Note: the PDK is modified. The flow below ran on ASAP7 with modified .lib files, in which the cells' delays, pin capacitances and power were randomly rescaled. The results are therefore not those of the original ASAP7. The other PDK files (.lef, .gds, wire RC) are unchanged.

<file path="src/rtl/can_brs_pkg.sv">
// Shared types for the CAN FD bit-rate-switch controller: FSM states, timing
// register layouts, reset defaults and cfg_wdata field offsets.
package can_brs_pkg;

  typedef enum logic [1:0] {
    ST_IDLE = 2'd0,
    ST_ARB  = 2'd1,
    ST_FAST = 2'd2,
    ST_TAIL = 2'd3
  } brs_state_t;

  typedef struct packed {
    logic       ts;
    logic [4:0] sjw;
    logic [6:0] brp;
    logic [5:0] ps2;
    logic [5:0] ps1;
    logic [6:0] prop;
  } nom_timing_t;

  typedef struct packed {
    logic       ts;
    logic [4:0] sjw;
    logic [6:0] brp;
    logic [4:0] ps2;
    logic [4:0] ps1;
    logic [5:0] prop;
  } fd_timing_t;

  localparam nom_timing_t NOM_DEFAULT = '{
    ts: 1'b0, sjw: 5'd0, brp: 7'd0, ps2: 6'd2, ps1: 6'd3, prop: 7'd1
  };

  localparam fd_timing_t FD_DEFAULT = '{
    ts: 1'b0, sjw: 5'd0, brp: 7'd0, ps2: 5'd1, ps1: 5'd2, prop: 6'd1
  };

  // Nominal word layout, LSB first.
  localparam int NOM_PROP_LSB = 0;
  localparam int NOM_PS1_LSB  = 7;
  localparam int NOM_PS2_LSB  = 13;
  localparam int NOM_BRP_LSB  = 19;
  localparam int NOM_SJW_LSB  = 26;
  localparam int NOM_TS_BIT   = 31;

  // FD word layout, LSB first; bits [31:29] are don't-care.
  localparam int FD_PROP_LSB = 0;
  localparam int FD_PS1_LSB  = 6;
  localparam int FD_PS2_LSB  = 11;
  localparam int FD_BRP_LSB  = 16;
  localparam int FD_SJW_LSB  = 23;
  localparam int FD_TS_BIT   = 28;

  localparam int WDOG_W = 10;

  function automatic nom_timing_t unpack_nom(input logic [31:0] w);
    nom_timing_t t;
    t.prop = w[NOM_PROP_LSB +: 7];
    t.ps1  = w[NOM_PS1_LSB +: 6];
    t.ps2  = w[NOM_PS2_LSB +: 6];
    t.brp  = w[NOM_BRP_LSB +: 7];
    t.sjw  = w[NOM_SJW_LSB +: 5];
    t.ts   = w[NOM_TS_BIT];
    return t;
  endfunction

  function automatic fd_timing_t unpack_fd(input logic [31:0] w);
    fd_timing_t t;
    t.prop = w[FD_PROP_LSB +: 6];
    t.ps1  = w[FD_PS1_LSB +: 5];
    t.ps2  = w[FD_PS2_LSB +: 5];
    t.brp  = w[FD_BRP_LSB +: 7];
    t.sjw  = w[FD_SJW_LSB +: 5];
    t.ts   = w[FD_TS_BIT];
    return t;
  endfunction

endpackage

</file>
<file path="src/rtl/can_brs_cfg_regs.sv">
// Nominal/FD bit-timing register bank. With CAN_BRS_SHADOW_EN defined, writes
// outside IDLE land in a shadow copy and are applied on the next IDLE cycle.
module can_brs_cfg_regs
  import can_brs_pkg::*;
(
  input  logic        clk,
  input  logic        rst,
  input  logic        in_idle,
  input  logic        cfg_we,
  input  logic        cfg_sel,
  input  logic [31:0] cfg_wdata,
  output nom_timing_t nom_active,
  output fd_timing_t  fd_active,
  output logic        cfg_pending
);

  nom_timing_t nom_wr;
  fd_timing_t  fd_wr;
  logic        nom_we;
  logic        fd_we;

  assign nom_wr = unpack_nom(cfg_wdata);
  assign fd_wr  = unpack_fd(cfg_wdata);
  assign nom_we = cfg_we & ~cfg_sel;
  assign fd_we  = cfg_we & cfg_sel;

  nom_timing_t nom_active_reg;
  fd_timing_t  fd_active_reg;

`ifdef CAN_BRS_SHADOW_EN
  nom_timing_t nom_shadow_reg;
  fd_timing_t  fd_shadow_reg;
  logic        nom_pend_reg;
  logic        fd_pend_reg;

  always_ff @(posedge clk) begin
    if (rst) begin
      nom_shadow_reg <= NOM_DEFAULT;
      fd_shadow_reg  <= FD_DEFAULT;
      nom_active_reg <= NOM_DEFAULT;
      fd_active_reg  <= FD_DEFAULT;
      nom_pend_reg   <= 1'b0;
      fd_pend_reg    <= 1'b0;
    end else begin
      if (nom_we) nom_shadow_reg <= nom_wr;
      if (fd_we)  fd_shadow_reg  <= fd_wr;
      if (in_idle) begin
        // A direct write in the apply cycle beats the pending shadow value.
        if (nom_we)            nom_active_reg <= nom_wr;
        else if (nom_pend_reg) nom_active_reg <= nom_shadow_reg;
        if (fd_we)             fd_active_reg  <= fd_wr;
        else if (fd_pend_reg)  fd_active_reg  <= fd_shadow_reg;
        nom_pend_reg <= 1'b0;
        fd_pend_reg  <= 1'b0;
      end else begin
        if (nom_we) nom_pend_reg <= 1'b1;
        if (fd_we)  fd_pend_reg  <= 1'b1;
      end
    end
  end

  assign cfg_pending = nom_pend_reg | fd_pend_reg;
`else
  logic unused_in_idle;
  assign unused_in_idle = in_idle;

  always_ff @(posedge clk) begin
    if (rst) begin
      nom_active_reg <= NOM_DEFAULT;
      fd_active_reg  <= FD_DEFAULT;
    end else begin
      if (nom_we) nom_active_reg <= nom_wr;
      if (fd_we)  fd_active_reg  <= fd_wr;
    end
  end

  assign cfg_pending = 1'b0;
`endif

  assign nom_active = nom_active_reg;
  assign fd_active  = fd_active_reg;

endmodule

</file>
<file path="src/rtl/can_brs_ctrl.sv">
// CAN FD bit-rate-switch controller: frame-phase FSM, fast-phase watchdog and
// timing register bank. Define CAN_BRS_SHADOW_EN for shadowed config writes.
module can_brs_ctrl
  import can_brs_pkg::*;
#(
  parameter int MAX_FAST_BITS = 700
) (
  input  logic        clk,
  input  logic        rst,
  input  logic        en_FD_rx,
  input  logic        sample_point,
  input  logic        sampled_bit,
  input  logic        rx_idle,
  input  logic        rx_inter,
  input  logic        fdf_detected,
  input  logic        brs_sp,
  input  logic        crc_delim_sp,
  input  logic        go_error_frame,
  input  logic        go_overload_frame,
  input  logic        cfg_we,
  input  logic        cfg_sel,
  input  logic [31:0] cfg_wdata,
  output logic        go_rx_brs_on,
  output logic        fdf_brs_r_on,
  output logic [6:0]  prop_seg,
  output logic [5:0]  phase_seg_1,
  output logic [5:0]  phase_seg_2,
  output logic [6:0]  baud_r_presc,
  output logic [4:0]  sjw,
  output logic        triple_sampling,
  output logic [5:0]  prop_seg_fd,
  output logic [4:0]  phase_seg_1_fd,
  output logic [4:0]  phase_seg_2_fd,
  output logic [6:0]  baud_r_presc_fd,
  output logic [4:0]  sjw_fd,
  output logic        triple_sampling_fd,
  output logic        cfg_pending,
  output logic        fast_wdog_err
);

  // The watchdog counter is WDOG_W bits wide, so MAX_FAST_BITS must fit in it.
  localparam logic [WDOG_W-1:0] WDOG_LAST = WDOG_W'(MAX_FAST_BITS - 1);

  brs_state_t        state_reg;
  logic              fdf_seen_reg;
  logic              fdf_brs_r_on_reg;
  logic              fast_wdog_err_reg;
  logic [WDOG_W-1:0] wdog_cnt_reg;

  logic brs_switch;
  logic frame_end;
  logic wdog_expire;
  logic fast_exit;

  assign frame_end   = (rx_idle | rx_inter) & sample_point;
  assign brs_switch  = (state_reg == ST_ARB) & brs_sp & sampled_bit & fdf_seen_reg
                     & en_FD_rx & ~go_error_frame;
  assign wdog_expire = (state_reg == ST_FAST) & sample_point & (wdog_cnt_reg == WDOG_LAST);
  assign fast_exit   = crc_delim_sp | go_error_frame | go_overload_frame | ~en_FD_rx
                     | wdog_expire;

  assign go_rx_brs_on = brs_switch & ~rst;

  always_ff @(posedge clk) begin
    if (rst) begin
      state_reg         <= ST_IDLE;
      fdf_seen_reg      <= 1'b0;
      fdf_brs_r_on_reg  <= 1'b0;
      fast_wdog_err_reg <= 1'b0;
      wdog_cnt_reg      <= '0;
    end else begin
      fast_wdog_err_reg <= wdog_expire;
      case (state_reg)
        ST_IDLE: begin
          if (sample_point & ~sampled_bit) state_reg <= ST_ARB;
        end
        ST_ARB: begin
          if (fdf_detected) fdf_seen_reg <= 1'b1;
          if (go_error_frame) begin
            state_reg <= ST_ARB;
          end else if (brs_switch) begin
            state_reg        <= ST_FAST;
            fdf_brs_r_on_reg <= 1'b1;
            wdog_cnt_reg     <= '0;
          end else if (frame_end) begin
            state_reg    <= ST_IDLE;
            fdf_seen_reg <= 1'b0;
          end
        end
        ST_FAST: begin
          if (fast_exit) begin
            state_reg        <= ST_TAIL;
            fdf_brs_r_on_reg <= 1'b0;
          end else if (sample_point) begin
            wdog_cnt_reg <= wdog_cnt_reg + 1'b1;
          end
        end
        ST_TAIL: begin
          if (frame_end) begin
            state_reg    <= ST_IDLE;
            fdf_seen_reg <= 1'b0;
          end
        end
        default: begin
          state_reg        <= ST_IDLE;
          fdf_seen_reg     <= 1'b0;
          fdf_brs_r_on_reg <= 1'b0;
        end
      endcase
    end
  end

  assign fdf_brs_r_on  = fdf_brs_r_on_reg;
  assign fast_wdog_err = fast_wdog_err_reg;

  nom_timing_t nom_active;
  fd_timing_t  fd_active;

  can_brs_cfg_regs u_cfg_regs (
    .clk         (clk),
    .rst         (rst),
    .in_idle     (state_reg == ST_IDLE),
    .cfg_we      (cfg_we),
    .cfg_sel     (cfg_sel),
    .cfg_wdata   (cfg_wdata),
    .nom_active  (nom_active),
    .fd_active   (fd_active),
    .cfg_pending (cfg_pending)
  );

  assign prop_seg           = nom_active.prop;
  assign phase_seg_1        = nom_active.ps1;
  assign phase_seg_2        = nom_active.ps2;
  assign baud_r_presc       = nom_active.brp;
  assign sjw                = nom_active.sjw;
  assign triple_sampling    = nom_active.ts;
  assign prop_seg_fd        = fd_active.prop;
  assign phase_seg_1_fd     = fd_active.ps1;
  assign phase_seg_2_fd     = fd_active.ps2;
  assign baud_r_presc_fd    = fd_active.brp;
  assign sjw_fd             = fd_active.sjw;
  assign triple_sampling_fd = fd_active.ts;

endmodule

</file>
<file path="config.mk">
export PLATFORM = asap7
export DESIGN_NAME = can_brs_ctrl
export DESIGN_NICKNAME = d
export VERILOG_FILES = /design/src/rtl/can_brs_pkg.sv /design/src/rtl/can_brs_cfg_regs.sv /design/src/rtl/can_brs_ctrl.sv
export SDC_FILE = /design/constraint.sdc
export NUM_CORES = 1
export LEC_CHECK = 0
export BC_NLDM_LIB_FILES = /design/modified/asap7sc7p5t_AO_RVT_FF_nldm_211120.lib /design/modified/asap7sc7p5t_INVBUF_RVT_FF_nldm_220122.lib /design/modified/asap7sc7p5t_OA_RVT_FF_nldm_211120.lib /design/modified/asap7sc7p5t_SIMPLE_RVT_FF_nldm_211120.lib /design/modified/asap7sc7p5t_SEQ_RVT_FF_nldm_220123.lib
export BUFFER_PORTS_ARGS = -buffer_cell BUFx4_ASAP7_75t_R
export CORE_UTILIZATION = 40
export CORNER = BC
export DETAILED_ROUTE_END_ITERATION = 16
export GPL_ROUTABILITY_DRIVEN = 0
export SETUP_SLACK_MARGIN = 40.0
export SLEW_MARGIN = 20
export SYNTH_ARGS = -nofsm -noshare
export SYNTH_HDL_FRONTEND = slang
export SYNTH_SLANG_ARGS = --single-unit
</file>
<file path="constraint.sdc">
# times in ps, capacitances in fF
create_clock -name clk -period 490 [get_ports clk]
set_input_delay 0 -clock clk [delete_from_list [all_inputs] [get_ports clk]]
set_output_delay 0 -clock clk [all_outputs]
set_load 5 [all_outputs]
</file>
<file path="asap7_excerpts/config.mk">
# Excerpt of asap7/config.mk
# The design's config.mk overrides what is set with ?=.
export DONT_USE_CELLS          = *x1p*_ASAP7* *xp*_ASAP7*
export DONT_USE_CELLS          += SDF* ICG*
export IO_PLACER_H             ?= M4
export IO_PLACER_V             ?= M5
export MIN_ROUTING_LAYER       ?= M2
export MIN_CLK_ROUTING_LAYER   ?= M4
export MAX_ROUTING_LAYER       ?= M7
</file>
<file path="asap7_excerpts/tech.lef">
# Excerpt of asap7/lef/asap7_tech_1x_201209.lef
LAYER M1
  TYPE ROUTING ;
  DIRECTION VERTICAL ;
  PITCH 0.036 ;
  WIDTH 0.018 ;
END M1
LAYER M2
  TYPE ROUTING ;
  DIRECTION HORIZONTAL ;
  WIDTH 0.018 ;
  PITCH 0.045 0.036 ;
END M2
LAYER M3
  TYPE ROUTING ;
  DIRECTION VERTICAL ;
  PITCH 0.036 ;
  WIDTH 0.018 ;
END M3
LAYER M4
  TYPE ROUTING ;
  DIRECTION HORIZONTAL ;
  PITCH 0.048 ;
  WIDTH 0.024 ;
END M4
LAYER M5
  TYPE ROUTING ;
  DIRECTION VERTICAL ;
  PITCH 0.048 ;
  WIDTH 0.024 ;
END M5
LAYER M6
  TYPE ROUTING ;
  DIRECTION HORIZONTAL ;
  PITCH 0.064 ;
  WIDTH 0.032 ;
END M6
LAYER M7
  TYPE ROUTING ;
  DIRECTION VERTICAL ;
  PITCH 0.064 ;
  WIDTH 0.032 ;
  TYPE ROUTING ;
  DIRECTION VERTICAL ;
END M7
# Excerpt of asap7/lef/asap7sc7p5t_28_R_1x_220121a.lef
SITE asap7sc7p5t
  CLASS CORE ;
  SIZE 0.054 BY 0.270 ;
END asap7sc7p5t
</file>
<file path="asap7_excerpts/setRC.tcl">
# Excerpt of asap7/setRC.tcl
# Resistance in kohm and capacitance in fF, per um of wire. Final timing uses extracted values instead.
set_layer_rc -layer M2 -resistance 4.62311E-02 -capacitance 1.84542E-01
set_layer_rc -layer M3 -resistance 3.63251E-02 -capacitance 1.53955E-01
set_layer_rc -layer M4 -resistance 2.03083E-02 -capacitance 1.89434E-01
set_layer_rc -layer M5 -resistance 1.93005E-02 -capacitance 1.71593E-01
set_layer_rc -layer M6 -resistance 1.18619E-02 -capacitance 1.76146E-01
set_layer_rc -layer M7 -resistance 1.25311E-02 -capacitance 1.47030E-01
set_wire_rc -signal -resistance 3.23151E-02 -capacitance 1.73323E-01
set_wire_rc -clock -resistance 5.13971E-02 -capacitance 1.44549E-01
</file>
<file path="asap7_excerpts/modified/cells.lib">
/* modified .lib (not the original values) */
/* Excerpt of the modified library that the flow read. It holds, for a selection of cell families,
   the type with the most instances after synthesis of run 1. Some cells of the worst setup path
   after layout of run 1 are included. Delay tables are given for some arcs of that path, cut to the
   rows and columns near its slews and loads. Of an arc's conditions, only those that set its delay
   on the path are kept. The other tables are samples, cut to their first index points. Units and
   nominal conditions, the same in each file, are given once. Everything else is left out. */
/* /design/modified/asap7sc7p5t_AO_RVT_FF_nldm_211120.lib (modified) */
library (asap7sc7p5t_AO_RVT_FF_nldm_211120) {
  delay_model : table_lookup;
  capacitive_load_unit (1,ff);
  leakage_power_unit : "1pW";
  time_unit : "1ps";
  voltage_unit : "1V";
  nom_voltage : 0.77;
  lu_table_template (delay_template_7x7_x1) {
    variable_1 : input_net_transition;
    variable_2 : total_output_net_capacitance;
  }
  power_lut_template (power_template_7x7_x1) {
    variable_1 : input_transition_time;
    variable_2 : total_output_net_capacitance;
  }
  cell (AO21x1_ASAP7_75t_R) {
    area : 0.08748;
    leakage_power () {
      value : 136.965;
    }
    pin (Y) {
      direction : output;
      function : "(A1 * A2) + (B)";
      timing () {
        related_pin : "A1";
        timing_sense : positive_unate;
        timing_type : combinational;
        cell_rise (delay_template_7x7_x1) {
          index_1 ("5, 10");
          index_2 ("0.72, 1.44");
          values ( \
            "9.47523, 11.2232", \
            "10.1499, 11.9007" \
          );
        }
      }
      internal_power () {
        related_pin : "B";
        when : "(!A1 * !A2)";
        rise_power (power_template_7x7_x1) {
          index_1 ("5, 10, 20");
          index_2 ("0.72, 1.44, 2.88");
          values ( \
            "0.164423, 0.172158, 0.178867", \
            "0.156528, 0.162893, 0.169836", \
            "0.151906, 0.157675, 0.165008" \
          );
        }
      }
    }
    pin (A1) {
      direction : input;
      capacitance : 0.452606;
    }
    pin (A2) {
      direction : input;
      capacitance : 0.462946;
    }
    pin (B) {
      direction : input;
      capacitance : 0.463158;
    }
  }
}
/* /design/modified/asap7sc7p5t_INVBUF_RVT_FF_nldm_220122.lib (modified) */
library (asap7sc7p5t_INVBUF_RVT_FF_nldm_211120) {
  lu_table_template (delay_template_7x7_x1) {
    variable_1 : input_net_transition;
    variable_2 : total_output_net_capacitance;
  }
  cell (BUFx2_ASAP7_75t_R) {
    area : 0.0729;
    leakage_power () {
      value : 164.39;
    }
    pin (Y) {
      direction : output;
      function : "A";
      timing () {
        related_pin : "A";
        timing_sense : positive_unate;
        timing_type : combinational;
        cell_rise (delay_template_7x7_x1) {
          index_1 ("5, 10");
          index_2 ("1.44, 2.88");
          values ( \
            "13.0897, 15.4487", \
            "14.6625, 17.0155" \
          );
        }
      }
    }
    pin (A) {
      direction : input;
      capacitance : 0.484715;
    }
  }
  cell (INVx1_ASAP7_75t_R) {
    area : 0.04374;
    leakage_power () {
      value : 48.272;
    }
    pin (Y) {
      direction : output;
      function : "!A";
      timing () {
        related_pin : "A";
        timing_sense : negative_unate;
        timing_type : combinational;
        cell_rise (delay_template_7x7_x1) {
          index_1 ("5, 10, 20");
          index_2 ("0.72, 1.44");
          values ( \
            "4.63325, 6.39499", \
            "5.95176, 7.89517", \
            "7.81771, 10.3991" \
          );
        }
      }
    }
    pin (A) {
      direction : input;
      capacitance : 0.567484;
    }
  }
}
/* /design/modified/asap7sc7p5t_OA_RVT_FF_nldm_211120.lib (modified) */
library (asap7sc7p5t_OA_RVT_FF_nldm_211120) {
  lu_table_template (delay_template_7x7_x1) {
    variable_1 : input_net_transition;
    variable_2 : total_output_net_capacitance;
  }
  power_lut_template (power_template_7x7_x1) {
    variable_1 : input_transition_time;
    variable_2 : total_output_net_capacitance;
  }
  cell (OA211x2_ASAP7_75t_R) {
    area : 0.11664;
    leakage_power () {
      value : 257.096;
    }
    pin (Y) {
      direction : output;
      function : "(A1 * B * C) + (A2 * B * C)";
      internal_power () {
        related_pin : "C";
        when : "(!A1 * A2 * B)";
        rise_power (power_template_7x7_x1) {
          index_1 ("5, 10");
          index_2 ("1.44, 2.88");
          values ( \
            "0.222521, 0.228338", \
            "0.220458, 0.226078" \
          );
        }
      }
    }
    pin (A1) {
      direction : input;
      capacitance : 0.530343;
    }
    pin (A2) {
      direction : input;
      capacitance : 0.559011;
    }
    pin (B) {
      direction : input;
      capacitance : 0.428277;
    }
    pin (C) {
      direction : input;
      capacitance : 0.438316;
    }
  }
  cell (OA22x2_ASAP7_75t_R) {
    area : 0.1458;
    pin (Y) {
      direction : output;
      function : "(A1 * B1) + (A1 * B2) + (A2 * B1) + (A2 * B2)";
      timing () {
        related_pin : "B2";
        timing_sense : positive_unate;
        timing_type : combinational;
        when : "(A1 * A2 * !B1)";
        cell_fall (delay_template_7x7_x1) {
          index_1 ("10, 20, 40");
          index_2 ("1.44, 2.88");
          values ( \
            "16.9927, 19.1041", \
            "19.662, 21.7612", \
            "24.2866, 26.4479" \
          );
        }
      }
    }
    pin (A1) {
      direction : input;
      capacitance : 0.598598;
    }
    pin (A2) {
      direction : input;
      capacitance : 0.636599;
    }
    pin (B1) {
      direction : input;
      capacitance : 0.551939;
    }
    pin (B2) {
      direction : input;
      capacitance : 0.605842;
    }
  }
}
/* /design/modified/asap7sc7p5t_SIMPLE_RVT_FF_nldm_211120.lib (modified) */
library (asap7sc7p5t_SIMPLE_RVT_FF_nldm_250407) {
  lu_table_template (delay_template_7x7) {
    variable_1 : input_net_transition;
    variable_2 : total_output_net_capacitance;
  }
  cell (AND4x1_ASAP7_75t_R) {
    area : 0.10206;
    cell_leakage_power : 126.566;
    leakage_power () {
      value : 126.566;
    }
    pin (Y) {
      direction : output;
      function : "(A * B * C * D)";
      timing () {
        related_pin : "A";
        timing_sense : positive_unate;
        timing_type : combinational;
        cell_rise (delay_template_7x7) {
          index_1 ("5, 10, 20");
          index_2 ("0.72, 1.44, 2.88");
          values ( \
            "22.2701, 25.6459, 31.3127", \
            "23.6245, 26.9988, 32.6514", \
            "26.6562, 30.0152, 35.6507" \
          );
        }
      }
    }
    pin (A) {
      direction : input;
      capacitance : 0.683894;
    }
    pin (B) {
      direction : input;
      capacitance : 0.638413;
    }
    pin (C) {
      direction : input;
      capacitance : 0.636595;
    }
    pin (D) {
      direction : input;
      capacitance : 0.655258;
    }
  }
  cell (NAND2x1_ASAP7_75t_R) {
    area : 0.08748;
    cell_leakage_power : 108.074;
    leakage_power () {
      value : 108.074;
    }
    pin (Y) {
      direction : output;
      function : "(!A) + (!B)";
      timing () {
        related_pin : "A";
        timing_sense : negative_unate;
        timing_type : combinational;
        cell_rise (delay_template_7x7) {
          index_1 ("5, 10, 20");
          index_2 ("0.72, 1.44");
          values ( \
            "6.51415, 8.19605", \
            "7.89094, 9.58289", \
            "10.3272, 12.3404" \
          );
        }
      }
    }
    pin (A) {
      direction : input;
      capacitance : 1.0574;
    }
    pin (B) {
      direction : input;
      capacitance : 1.05894;
    }
  }
  cell (NOR2x1_ASAP7_75t_R) {
    area : 0.08748;
    cell_leakage_power : 70.6443;
    leakage_power () {
      value : 70.6443;
    }
    pin (Y) {
      direction : output;
      function : "(!A * !B)";
      timing () {
        related_pin : "A";
        timing_sense : negative_unate;
        timing_type : combinational;
        cell_rise (delay_template_7x7) {
          index_1 ("5, 10, 20");
          index_2 ("0.72, 1.44");
          values ( \
            "4.73646, 6.05516", \
            "5.58723, 6.94802", \
            "6.68329, 8.30574" \
          );
        }
      }
    }
    pin (A) {
      direction : input;
      capacitance : 0.947813;
    }
    pin (B) {
      direction : input;
      capacitance : 0.960645;
    }
  }
  cell (OR2x2_ASAP7_75t_R) {
    area : 0.08748;
    cell_leakage_power : 281.949;
    leakage_power () {
      value : 281.949;
    }
    pin (Y) {
      direction : output;
      function : "(A) + (B)";
    }
    pin (A) {
      direction : input;
      capacitance : 0.419107;
    }
    pin (B) {
      direction : input;
      capacitance : 0.417591;
    }
  }
  cell (OR5x1_ASAP7_75t_R) {
    area : 0.11664;
    pin (Y) {
      direction : output;
      function : "(A) + (B) + (C) + (D) + (E)";
      timing () {
        related_pin : "E";
        timing_sense : positive_unate;
        timing_type : combinational;
        cell_fall (delay_template_7x7) {
          index_1 ("20, 40, 80");
          index_2 ("1.44, 2.88");
          values ( \
            "37.3377, 42.5445", \
            "39.7541, 44.9663", \
            "42.8949, 48.2636" \
          );
        }
      }
    }
    pin (A) {
      direction : input;
      capacitance : 0.414158;
    }
    pin (B) {
      direction : input;
      capacitance : 0.381409;
    }
    pin (C) {
      direction : input;
      capacitance : 0.379946;
    }
    pin (D) {
      direction : input;
      capacitance : 0.380242;
    }
    pin (E) {
      direction : input;
      capacitance : 0.410004;
    }
  }
  cell (TIELOx1_ASAP7_75t_R) {
    area : 0.04374;
    cell_leakage_power : 2.18012;
    leakage_power () {
      value : 2.18012;
    }
    pin (L) {
      direction : output;
      function : "0";
    }
  }
}
/* /design/modified/asap7sc7p5t_SEQ_RVT_FF_nldm_220123.lib (modified) */
library (asap7sc7p5t_SEQ_RVT_FF_nldm_220123) {
  lu_table_template (delay_template_7x7) {
    variable_1 : input_net_transition;
    variable_2 : total_output_net_capacitance;
  }
  power_lut_template (passive_power_template_7x1) {
    variable_1 : input_transition_time;
  }
  cell (DFFHQNx1_ASAP7_75t_R) {
    area : 0.2916;
    leakage_power () {
      value : 194.4;
    }
    pin (QN) {
      direction : output;
      function : "IQN";
      timing () {
        related_pin : "CLK";
        timing_sense : non_unate;
        timing_type : rising_edge;
        cell_fall (delay_template_7x7) {
          index_1 ("10, 20, 40");
          index_2 ("2.88, 5.76");
          values ( \
            "31.0284, 37.4069", \
            "32.9795, 39.3601", \
            "35.8019, 42.1823" \
          );
        }
      }
    }
    pin (CLK) {
      direction : input;
      capacitance : 0.365407;
      internal_power () {
        when : "(!D * !QN)";
        fall_power (passive_power_template_7x1) {
          index_1 ("5, 10");
          values ( \
            "0.664244, 0.658882" \
          );
        }
      }
    }
    pin (D) {
      direction : input;
      capacitance : 0.434945;
    }
    ff (IQN,IQNN) {
      clocked_on : "CLK";
      next_state : "!D";
    }
  }
}
</file>
# results with the modified .lib
# Yosys cells after proc, flatten, opt, wreduce, memory -nomap -nowiden
# Index checks and enable logic that the tools add are counted.
# Widths: inputs -> output; s select.
[classes]
n_mux = 21
addsub = 1
bitwise_logic = 22
eq_ne = 11
n_reduce_logical = 7
[op_table]
columns = ["op", "n"]
rows = [
  ["$mux 10", 4],
  ["$pmux 10 s2", 1],
  ["$ne 2x2->1 const B", 7],
  ["$and 1x1->1", 12],
  ["$add 10x1->10 const B", 1],
  ["$eq 10x10->1 const B", 1],
  ["$mux 2", 5],
  ["$mux 1", 8],
  ["$pmux 2 s4", 1],
  ["$not 1->1", 5],
  ["$or 1x1->1", 5],
  ["$reduce_and 5->1", 1],
  ["$eq 2x2->1 const B", 2],
  ["$pmux 1 s2", 2],
  ["$reduce_and 2->1", 2],
  ["$reduce_and 4->1", 1],
  ["$reduce_bool 2->1", 2],
  ["$eq 2x1->1 const B", 1],
  ["$logic_not 2->1", 1],
]
[totals]
inputBits = 46
out_inout_bits = 65
wordCells = 79
register_bits = 76

# Depth between registers and ports, before layout
# Gate-level depths: netlist of run 1.
[depth]
word_depth = 9
depth_mapped = 7
mapped_depth_nobuf = 5

# Cells and area by module
# Synthesis of run 1 repeated with hierarchy kept, for this count alone.
[hier_totals]
cells_unflattened = 405
area_unflattened_um2 = 50.199
[modules_own_cells]
columns = ["module", "n_inst", "area_each_um2", "cells_each", "seq_area_each_um2"]
rows = [
  ["can_brs_cfg_regs", 1, 35.779, 280, 17.788],
  ["can_brs_ctrl", 1, 14.420, 125, 4.374],
]

# Least setup slack after synthesis of run 1
# No wires, ideal clock.
[synth_path]
path_type = "register to register"
start = "reg wdog_cnt_reg[0]"
end = "reg wdog_cnt_reg[6]"
setup_time_ps = 3.3
slack_ps = 321.3
stages_incl_launch_ff = 8
synth_period_minus_slack_ps = 168.7
t_arrival_ps = 165.3
path_cell_list = "DFFHQNx1 OR2x2 OR5x1 OR2x2 BUFx6f AND2x2 AO221x1 BUFx6f"
[synth_between]
elab_chain_cells = 5
elab_cells_between_ends = 9
classes_between = "add/sub (1); eq/ne (2); mux (3); bitwise (2); reduce/logical (1)"
[synth_lines]
columns = ["element", "line_no", "rtl"]
rows = [
  ["from (decl)", "can_brs_ctrl.sv:48", "logic [WDOG_W-1:0] wdog_cnt_reg;"],
  ["from (signal assigned)", "can_brs_ctrl.sv:95", "wdog_cnt_reg <= wdog_cnt_reg + 1'b1;"],
  ["branches (longest 5 deep; another with $add 10x1->10)", "n/a", ""],
]
# Several ways; the timed one is not identified. The select of a mux whose other input is x is not followed.
# A chain may end at the register's enable or synchronous reset.

# Worst setup path in the final report of run 1
[layout_path]
start = "reg wdog_cnt_reg[2]"
end = "reg wdog_cnt_reg[9]"
# Same word-level chain as after synthesis.

# Use of the excerpt's cells after synthesis of run 1
[synth_cells_by_type]
columns = ["cell_type", "n", "total_area_um2"]
rows = [
  ["INVx1", 86, 3.762],
  ["DFFHQNx1", 76, 22.162],
  ["OA211x2", 60, 6.998],
  ["AO21x1", 45, 3.937],
  ["NAND2x1", 35, 3.062],
  ["BUFx2", 27, 1.968],
  ["OR2x2", 12, 1.050],
  ["NOR2x1", 10, 0.875],
  ["AND4x1", 4, 0.408],
  ["OR5x1", 3, 0.350],
  ["OA22x2", 1, 0.146],
  ["TIELOx1", 1, 0.044],
  ["other types (15)", 42, 4.943],
  ["all cells", 402, 49.703],
]

# Slew, load and delay along the final worst setup path of run 1
# Loads are pin plus wire capacitance. Wire resistance can move a delay away from a plain table lookup.
[layout_path_start]
path_type = "register to register"
launch_clk_at_ps = 43.9
[layout_arcs]
columns = ["cell_type", "arc", "edge_in_out", "input_wire_delay_ps", "in_slew_ps", "load_cap_fF", "arc_delay_ps"]
rows = [
  ["DFFHQNx1", "CLK to QN", "rise to fall", 0.0, 13.2, 3.97, 33.9],
  ["OR4x1", "C to Y", "fall to fall", 0.4, 22.5, 3.87, 38.6],
  ["OR5x1", "E to Y", "fall to fall", 0.3, 27.0, 2.53, 42.0],
  ["OR3x1", "C to Y", "fall to fall", 0.3, 21.8, 1.97, 26.9],
  ["OA22x2", "B2 to Y", "fall to fall", 0.1, 15.5, 1.38, 18.4],
  ["OAI21x1", "B to Y", "fall to rise", 0.1, 7.1, 0.53, 4.0],
  ["BUFx2", "A to Y", "rise to rise", 0.0, 9.0, 0.58, 12.9],
]
[layout_path_end]
t_arrival_ps = 221.7
t_required_ps = 529.7
slack_ps = 308.0

# results with the modified .lib
==> flow_metrics.tcl, run 1 <==
set metrics [dict create \
    status "complete, no violations" \
    synthCells 402 \
    cts_resized 0 \
    grt_max_degree 65 \
    start_util_pct 41.6 \
    crit_buf_inv 1 \
    fmax_mhz 5490 \
    grt_remaining_overflow 0 \
    crit_path_max_fanout 6 \
    clock_sinks 76 \
    timing.setup.tns_ps 0 \
    drt_first_iter_violations 85 \
    clock_skew_ps 2.51 \
    core_area_um2 120 \
    synth_nets 448 \
    fin_nets 619 \
    maxCapViolCount 0 \
    crit_chain "OR4x1, OR5x1, OR3x1, OA22x2, OAI21x1, BUFx2" \
    slew_headroom_pct 56.8 \
    wl_per_cell_um 1.73 \
    critical_path_class "reg2reg" \
    die_y_um 13.1 \
    diodes 0 \
    arrival_ps 222 \
    slowest_stage "OR5x1" \
    multi_input_area_um2 21.2 \
    cts_root_buf "BUFx4" \
    worst_slew_pin_slew_ps 138 \
    h-tree-depth 3 \
    dr.pass1.iters 2 \
    cp.required_ps 530 \
    cts_tree "built" \
    wirelength_um 1130 \
    ys_ff_latch 76 \
    syn_area_um2 49.7 \
    cp.depth 6 \
    die-area_um2 173 \
    insertion_delay_ps 45 \
    hp-class "in2reg" \
    p_total_w 0.000510 \
    ir_drop_uv 4000 \
    p_leak_nw 74.7 \
    vias_per_cell 6.27 \
    cts_max_path_buffers 2 \
    route.vias.total 4114 \
    ant_nets 0 \
    numCtsBuffers 9 \
    area_growth_pct 37.7 \
    endpoint_kind "register" \
    ys_warn_count 1 \
    reg2reg_setup_slack_ps 308 \
    slew_violations 0 \
    die_w_um 13.1 \
    hold_viol 0 \
    io-pin-count 111 \
    min_period_ps 182 \
    grt_pass1_vias 3900 \
    final-seq-area_um2 22.2 \
    holdPathStages 4 \
    largest_reg_flops 32 \
    grt_pass1_wl_um 1860 \
    seq_area_frac_synth_pct 44.6 \
    grt.total_usage_pct 8.14 \
    path_delay_family "simple AND/OR/NAND/NOR gates" \
    place_hpwl_um 738 \
    post-route-period-util_pct 37.1 \
    layout-drive-gt1-share_pct 50.0 \
    max_stage_delay_ps 42 \
    rows 40 \
    port_buffers 109 \
    rsz0062_at_grt "false" \
    path_clk_slew_ps 14 \
    remaining_drc_errors 0 \
    ys_types 27 \
    rr_worst_depth 6 \
    syn_avg_cell_area_um2 0.124 \
    cp-start-kind "register" \
    finalSetupViolations 0 \
    powerDensity_nw_per_um2 7450 \
    n_fill_cell 640 \
]
area by class of cell:
class / count / share of cell area [%]
Sequential cell: 76 / 32.4
Inverter: 86 / 5.50
Clock buffer: 12 / 1.96
Timing Repair Buffer: 191 / 25.5
Tap cell: 80 / 3.41
Clock inverter: 2 / 0.192
Multi-Input combinational cell: 208 / 31.0
Tie cell: 1 / 0.0639
routing by layer:
layer	track usage (%)	vias up	routed length [µm]
M1	-	1672	-
M2	19.5	2145	486
M3	14.6	229	504
M4	2.33	68	84
M5	3.73	0	56
M6	0	0	0
M7	0	-	0
timing repair:
item	CTS	global route
hold endpoints to repair	73	0
setup buffers	0	0
hold buffers	79	0
report_power, final:
part,internal (W),switching (W),total (W)
clock,0.0000855,0.0000613,0.000147
sequential,0.000226,0.00000580,0.000232
combinational,0.0000786,0.0000525,0.000131
total,0.000390,0.000120,0.000510
Yosys cell counts, drive strengths merged:
cell type	n	area [µm²]
AND3	2	0.175
AND5	1	0.117
OAI21	4	0.467
OR3	6	0.525
OA22	1	0.146
AO31	1	0.233
AOI211	1	0.175
INV	86	3.76
OR5	3	0.350
OR4	7	0.714
TIELO	1	0.0437
AO221	2	0.292
AO211	1	0.233
AO21	45	3.94
NOR2	10	0.875
OA21	4	0.408
OA211	60	7.00
BUF	31	2.55
AO32	3	0.350
OR2	12	1.05
AOI21	1	0.117
AOI221	1	0.204
AND2	4	0.350
DFFHQN	76	22.2
NAND2	35	3.06
AND4	4	0.408
path summary, 6_finish.rpt:
kind / start / end
max: wdog_cnt_reg[2]$_SDFFE_PP0P_ / wdog_cnt_reg[9]$_SDFFE_PP0P_
min: cfg_wdata[31] / u_cfg_regs.nom_active[31]$_SDFFE_PP0P_
max reg2reg: wdog_cnt_reg[2]$_SDFFE_PP0P_ / wdog_cnt_reg[9]$_SDFFE_PP0P_
min reg2reg: u_cfg_regs.fd_active[7]$_SDFFE_PP1P_ / u_cfg_regs.fd_active[7]$_SDFFE_PP1P_
worst min-delay path: cells and delay by family:
kind	cells	cell delay, ps
compound gates	1	17
buf+inv	3	40
cell usage in the layout (no fill, tap or decap), drive strengths merged, types with 2 or more instances in the layout:
cell type    n
AND2         4
AND3         2
AND4         4
AO21        45
AO221        2
AO32         3
BUF        203
DFFHQN      76
INV         88
NAND2       35
NOR2        10
OA21         4
OA211       60
OAI21        4
OR2         12
OR3          6
OR4          7
OR5          3
cell families after synthesis:
kind of cell | share of synthesized area [%]
AND/OR/NAND/NOR | 15.3
flip-flops | 44.6
AO/OA/AOI/OAI | 27.3
buffers and inverters | 12.7
other | 0.0880
metrics by stage:
| stage | hold slack, ps | cells | setup WS [ps] | instance area [µm²] | utilization, % |
|---|---|---|---|---|---|
| after floorplan | 9.96 | 402 | 321 | 49.7 | - |
| after global placement | 26.8 | 561 | 272 | 60.7 | 50.8 |
| after detailed placement | 27.0 | 561 | 273 | 60.7 | 50.8 |
| after CTS | 1.69 | 654 | 276 | 67.9 | 56.8 |
| after global routing | 1.13 | 656 | 300 | 68.4 | 57.2 |
| final | 4.16 | 656 | 308 | 68.4 | 57.2 |
Power figures use the tool's default switching activity.
==> run 2: changes to the inputs <==
ABC_AREA = 1   (was not set)
PLACE_DENSITY = 0.67   (was not set)
clock period = 160 ps   (was 490 ps; I/O delays follow)
# results with the modified .lib
==> run 2 against run 1 <==
Critical path depth unchanged. Count of clock-buffer cells in the layout up 2. Power increased to 3.4 times the previous value. First-iteration DRC count shrank 25%. Utilization grew 4.2 points. Largest power group unchanged. Highest routed layer unchanged.
==> flow_metrics.tcl, run 2 <==
set metrics [dict create \
    wl_per_cell_um 1.63 \
    syn_area_um2 51.9 \
    status "complete, no violations" \
    post-route-period-util_pct 90.6 \
    die-area_um2 179 \
    diodes 0 \
    route.vias.total 4374 \
    netlist.top_cell.by_area "DFFHQNx1" \
    synthMostInstantiatedCell "OA21x2" \
    yosys-top-cells-area "DFFHQNx1 (43%), OA21x2 (22%), INVx1 (7.2%), NAND2x1 (4.2%), NOR2x1 (3.9%)" \
    endpoint_kind "primary output" \
    synthCells 417 \
    min_period_ps 145 \
    clock_sinks 76 \
    fmax_mhz 6900 \
    rows 41 \
    ir_drop_uv 8810 \
    fin_ws_ps 15.1 \
    vias_per_cell 5.82 \
    dr.pass1.iters 3 \
    cts_max_path_buffers 2 \
    grt_remaining_overflow 0 \
    hp-class "in2reg" \
    drt_first_iter_violations 64 \
    rsz0062_at_grt "true" \
    maxCapViolCount 0 \
    arrival_ps 145 \
    slowest_stage "DFFHQNx2" \
    powerDensity_nw_per_um2 22500 \
    layout-drive-gt1-share_pct 61.0 \
    slew_violations 0 \
    grt_pass1_wl_um 2000 \
    numCtsBuffers 9 \
    grt.total_usage_pct 8.64 \
    ys_types 27 \
    critical_path_class "reg2out" \
    cts_tree "built" \
    fin_nets 710 \
    layout_common_cells "BUFx2 (137), BUFx4 (117), OA21x2 (112)" \
    area_growth_pct 48.4 \
    finalSetupViolations 0 \
    cts_root_buf "BUFx4" \
    ys_ff_latch 76 \
    cp.required_ps 160 \
    hold_viol 0 \
    h-tree-depth 3 \
    synth_top_area_share_pct 42.7 \
    insertion_delay_ps 46 \
    remaining_drc_errors 0 \
    final_common_cell "BUFx2" \
    core_area_um2 126 \
    grt_max_degree 42 \
    worst_slew_pin_slew_ps 63.5 \
    final_area_um2 77.1 \
    p_leak_nw 88.2 \
    slew_headroom_pct 80.2 \
    ys_warn_count 1 \
    synth.top_cells.by_count "OA21x2 (112), INVx1 (85), DFFHQNx1 (76)" \
    max_stage_delay_ps 34 \
    synthArstFlopShare_pct 0 \
    final_core_util_pct 61.4 \
    timing.setup.tns_ps 0 \
    grt_pass1_vias 4360 \
    port_buffers 109 \
    cp-start-kind "register" \
    start_util_pct 41.4 \
    synth_nets 463 \
    die_w_um 13.4 \
    hold_ws_ps 2.41 \
    place_area_um2 64.6 \
    synth_flop_cell "DFFHQNx1" \
    die_y_um 13.4 \
    path_clk_slew_ps 16 \
    io-pin-count 111 \
    seq_area_frac_synth_pct 42.7 \
    crit_chain "INVx4, NOR2x2, NAND3x2, NOR3x2, AND2x4, BUFx6f" \
    place_hpwl_um 812 \
    ant_nets 0 \
    crit_path_max_fanout 2 \
    wirelength_um 1230 \
    clock_skew_ps 2.38 \
    dp_slack_ps 20.8 \
    largest_reg_flops 32 \
    syn_avg_cell_area_um2 0.125 \
]
-- run 2: cell count changes after synthesis, moves of 6 or more --
cell,delta
OR2x2,-10
AOI21x1,+16
NOR2x1,+13
BUFx2,-6
OA21x2,+108
OA211x2,-60
AO21x1,-30
NAND2x1,-10
OR4x1,-6
-- run 2: through the flow --
step	std cells	power, W
after floorplan	417	0.000948
after global placement	594	0.00110
after detailed placement	594	0.00110
after CTS	739	0.00173
after global routing	751	0.00178
final	751	0.00173
-- run 2: area by class of cell --
type | count | area (µm²)
fill | 665 | 48.4
multi-input combinational | 227 | 23.8
timing repair buffer | 261 | 22.8
sequential | 76 | 22.2
inverter | 88 | 3.94
tap | 82 | 2.39
clock buffer | 14 | 1.75
clock inverter | 2 | 0.146
tie | 1 | 0.0437
-- run 2: kinds of logic after synthesis --
kind of cell	count (synthesis)	share of synthesized area, %
buf+inv	113	11.5
xor+xnor	1	0.309
other cells	1	0.0842
compound gates	156	31.4
simple gates	70	14.1
flops	76	42.7
-- run 2: worst paths after layout --
| path | startpoint | to | slack, ps | depth (start not counted) |
|---|---|---|---|---|
| worst max-delay path | state_reg[1]$_SDFFE_PP0P_ | go_rx_brs_on | 15 | 6 |
| worst min-delay path | brs_sp | fdf_seen_reg$_SDFFE_PP0P_ | 2 | 6 |
| worst max register to register | state_reg[1]$_SDFFE_PP0P_ | wdog_cnt_reg[4]$_SDFFE_PP0P_ | 18 | 9 |
| worst min register to register | u_cfg_regs.fd_active[0]$_SDFFE_PP1P_ | u_cfg_regs.fd_active[0]$_SDFFE_PP1P_ | 32 | 2 |
-- run 2: critical path, delay by kind of cell (launching register included) --
family / cells / cell delay [ps]
buffers and inverters: 2 / 21
flip-flops: 1 / 34
AND/OR/NAND/NOR: 4 / 42
-- run 2: report_power, final --
part / internal (W) / total, W / switching [W]
registers: 0.000694 / 0.000705 / 0.0000109
clock network: 0.000355 / 0.000558 / 0.000203
logic: 0.000285 / 0.000471 / 0.000186
total: 0.00133 / 0.00173 / 0.000401
-- run 2: layer usage --
| layer | share of wire, % | up-vias | wire, µm | track usage [%] |
|---|---|---|---|---|
| M5 | 4.4 | 0 | 54 | 3.00 |
| M6 | 0 | 0 | 0 | 0 |
| M4 | 8.7 | 64 | 107 | 3.10 |
| M2 | 39 | 2275 | 480 | 19.0 |
| M1 | - | 1804 | - | - |
| M3 | 48 | 231 | 583 | 17.2 |
| M7 | 0 | - | 0 | 0 |
-- run 2: timing repair --
action	CTS	global route
pin swaps	1	1
setup buffers	5	2
gates resized for setup	6	2
endpoints found under the setup margin	11	11
endpoints found under the hold margin	76	9
hold buffers	124	10
==> run 3: changes to the inputs <==
PLACE_DENSITY = 0.68   (was 0.67)
# results with the modified .lib
==> run 3 against run 2 <==
The run now ends with negative hold slack unresolved. Critical path depth did not move. Clock skew barely moved. Design area is 0.55% lower. Worst hold slack lost 3.3 ps.
==> flow_metrics.tcl, run 3 (synthesized netlist as in run 2, its figures left out) <==
set metrics [dict create \
    route.vias.total 4438 \
    min_to "fdf_seen_reg$_SDFFE_PP0P_" \
    cts_tree "built" \
    ant_nets 0 \
    hp-start "rx_inter" \
    reg2reg_setup_slack_ps 21 \
    status "complete, but fails checks" \
    ir_drop_uv 6850 \
    wirelength_um 1240 \
    grt.total_usage_pct 8.77 \
    grt_pass1_vias 4355 \
    layout-drive-gt1-share_pct 61.0 \
    cp.required_ps 160 \
    place_hpwl_um 809 \
    fin_nets 710 \
    rr_worst_depth 9 \
    hold_viol 1 \
    remaining_drc_errors 0 \
    crit_path_max_fanout 2 \
    timing.setup.tns_ps 0 \
    dr.pass1.iters 4 \
    diodes 0 \
    core_area_um2 126 \
    die_y_um 13.4 \
    maxCapViolCount 0 \
    grt_remaining_overflow 0 \
    rows 41 \
    wl_per_cell_um 1.65 \
    numCtsBuffers 9 \
    clock_skew_ps 2.39 \
    fmax_mhz 6950 \
    holdPathStages 7 \
    hold_ws_ps -0.912 \
    n_fill_cell 614 \
    largest_reg_flops 32 \
    slew_headroom_pct 63.1 \
    p_leak_nw 87.4 \
    post-route-period-util_pct 89.9 \
    endpoint_kind "primary output" \
    final-seq-area_um2 22.2 \
    clock_sinks 76 \
    layout_common_cells "BUFx2 (132), BUFx4 (117), OA21x2 (112)" \
    cts_max_path_buffers 2 \
    min_period_ps 144 \
    powerDensity_nw_per_um2 21100 \
    reg2reg_to "wdog_cnt_reg[5]$_SDFFE_PP0P_" \
    port_buffers 109 \
    rsz0062_at_grt "true" \
    h-tree-depth 3 \
    cts_root_buf "BUFx4" \
    r2r_start "state_reg[1]$_SDFFE_PP0P_" \
    path_clk_slew_ps 16 \
    worst_slew_pin_slew_ps 118 \
    area_growth_pct 47.6 \
    violations "negative hold slack" \
    final_common_cell "BUFx2" \
    die-area_um2 179 \
    io-pin-count 111 \
    slew_violations 0 \
    cp-start-kind "register" \
    grt_pass1_wl_um 2030 \
    hp-class "in2reg" \
    arrival_ps 144 \
    p_total_w 0.00161 \
    insertion_delay_ps 46 \
    vias_per_cell 5.91 \
    multi_input_area_um2 23.8 \
    drt_first_iter_violations 56 \
    finalSetupViolations 0 \
    die_w_um 13.4 \
    critical_path_class "reg2out" \
    grt_max_degree 59 \
    start_util_pct 41.4 \
]
run 3: changes by cell type in the layout (fill, tap and decap cells not counted):
cell | previous run | this run
BUFx3 | 13 | 17
BUFx6f | 6 | 5
BUFx2 | 137 | 132
INVx2 | 1 | 4
BUFx24 | 1 | 0
run 3: worst max-delay path by stage:
stage | endpoint | start | slack (ps) | cells past startpoint
after floorplan | wdog_cnt_reg[9]$_SDFFE_PP0P_ | state_reg[1]$_SDFFE_PP0P_ | 33 | 9
after global placement | wdog_cnt_reg[4]$_SDFFE_PP0P_ | state_reg[1]$_SDFFE_PP0P_ | 16 | 8
after detailed placement | wdog_cnt_reg[8]$_SDFFE_PP0P_ | state_reg[1]$_SDFFE_PP0P_ | 14 | 8
after CTS | go_rx_brs_on | state_reg[1]$_SDFFE_PP0P_ | 15 | 6
after global routing | go_rx_brs_on | state_reg[1]$_SDFFE_PP0P_ | 10 | 6
final | go_rx_brs_on | state_reg[1]$_SDFFE_PP0P_ | 16 | 6
run 3: metal layers:
| metal | track usage, % | wire length, µm | part of all wire [%] |
|---|---|---|---|
| M7 | 0 | 0 | 0 |
| M4 | 2.67 | 117 | 9.4 |
| M2 | 19.8 | 484 | 39 |
| M6 | 0 | 0 | 0 |
| M3 | 17.1 | 586 | 47 |
| M5 | 3.38 | 51 | 4.1 |
run 3: what timing repair did:
item	4_1_cts	5_1_grt
resized for setup	6	1
hold buffers	125	6
endpoints found under the hold margin	76	5
setup endpoints to repair	10	11
setup buffers	6	3
pin swaps	2	1
run 3: critical path, cell delays in order (launching register included):
cell	delay [ps]
DFFHQNx2	34
INVx4	7
NOR2x2	6
NAND3x2	10
NOR3x2	7
AND2x4	18
BUFx6f	14
run 3: final cells by class:
class | instances | area share [%]
multi-input cells | 227 | 31.1
inverters | 88 | 5.14
well taps | 82 | 3.12
repair buffers | 261 | 29.7
flip-flops and latches | 76 | 28.9
tie cells | 1 | 0.0571
clock buffers | 11 | 1.52
clock inverters | 5 | 0.418
run 3: stage by stage:
step / hold WS, ps / worst slack (ps) / utilization, % / instances / instance area (µm²)
4_1_cts: -9.24 / 14.6 / 60.5 / 742 / 75.9
6_report: -0.912 / 16.1 / 61.1 / 751 / 76.7
3_3_place_gp: 22.4 / 16.1 / 51.5 / 595 / 64.6
5_1_grt: 0.239 / 10.1 / 61.1 / 751 / 76.7
2_1_floorplan: 3.46 / 32.6 / - / 417 / 52.0
3_5_place_dp: 22.6 / 13.8 / 51.5 / 595 / 64.6
run 3: where the power goes:
group / internal (W) / total [W] / leakage, nW / switching, W
Combinational: 0.000288 / 0.000475 / 69.6 / 0.000188
Sequential: 0.000694 / 0.000705 / 15.8 / 0.0000105
Clock: 0.000233 / 0.000434 / 1.95 / 0.000201
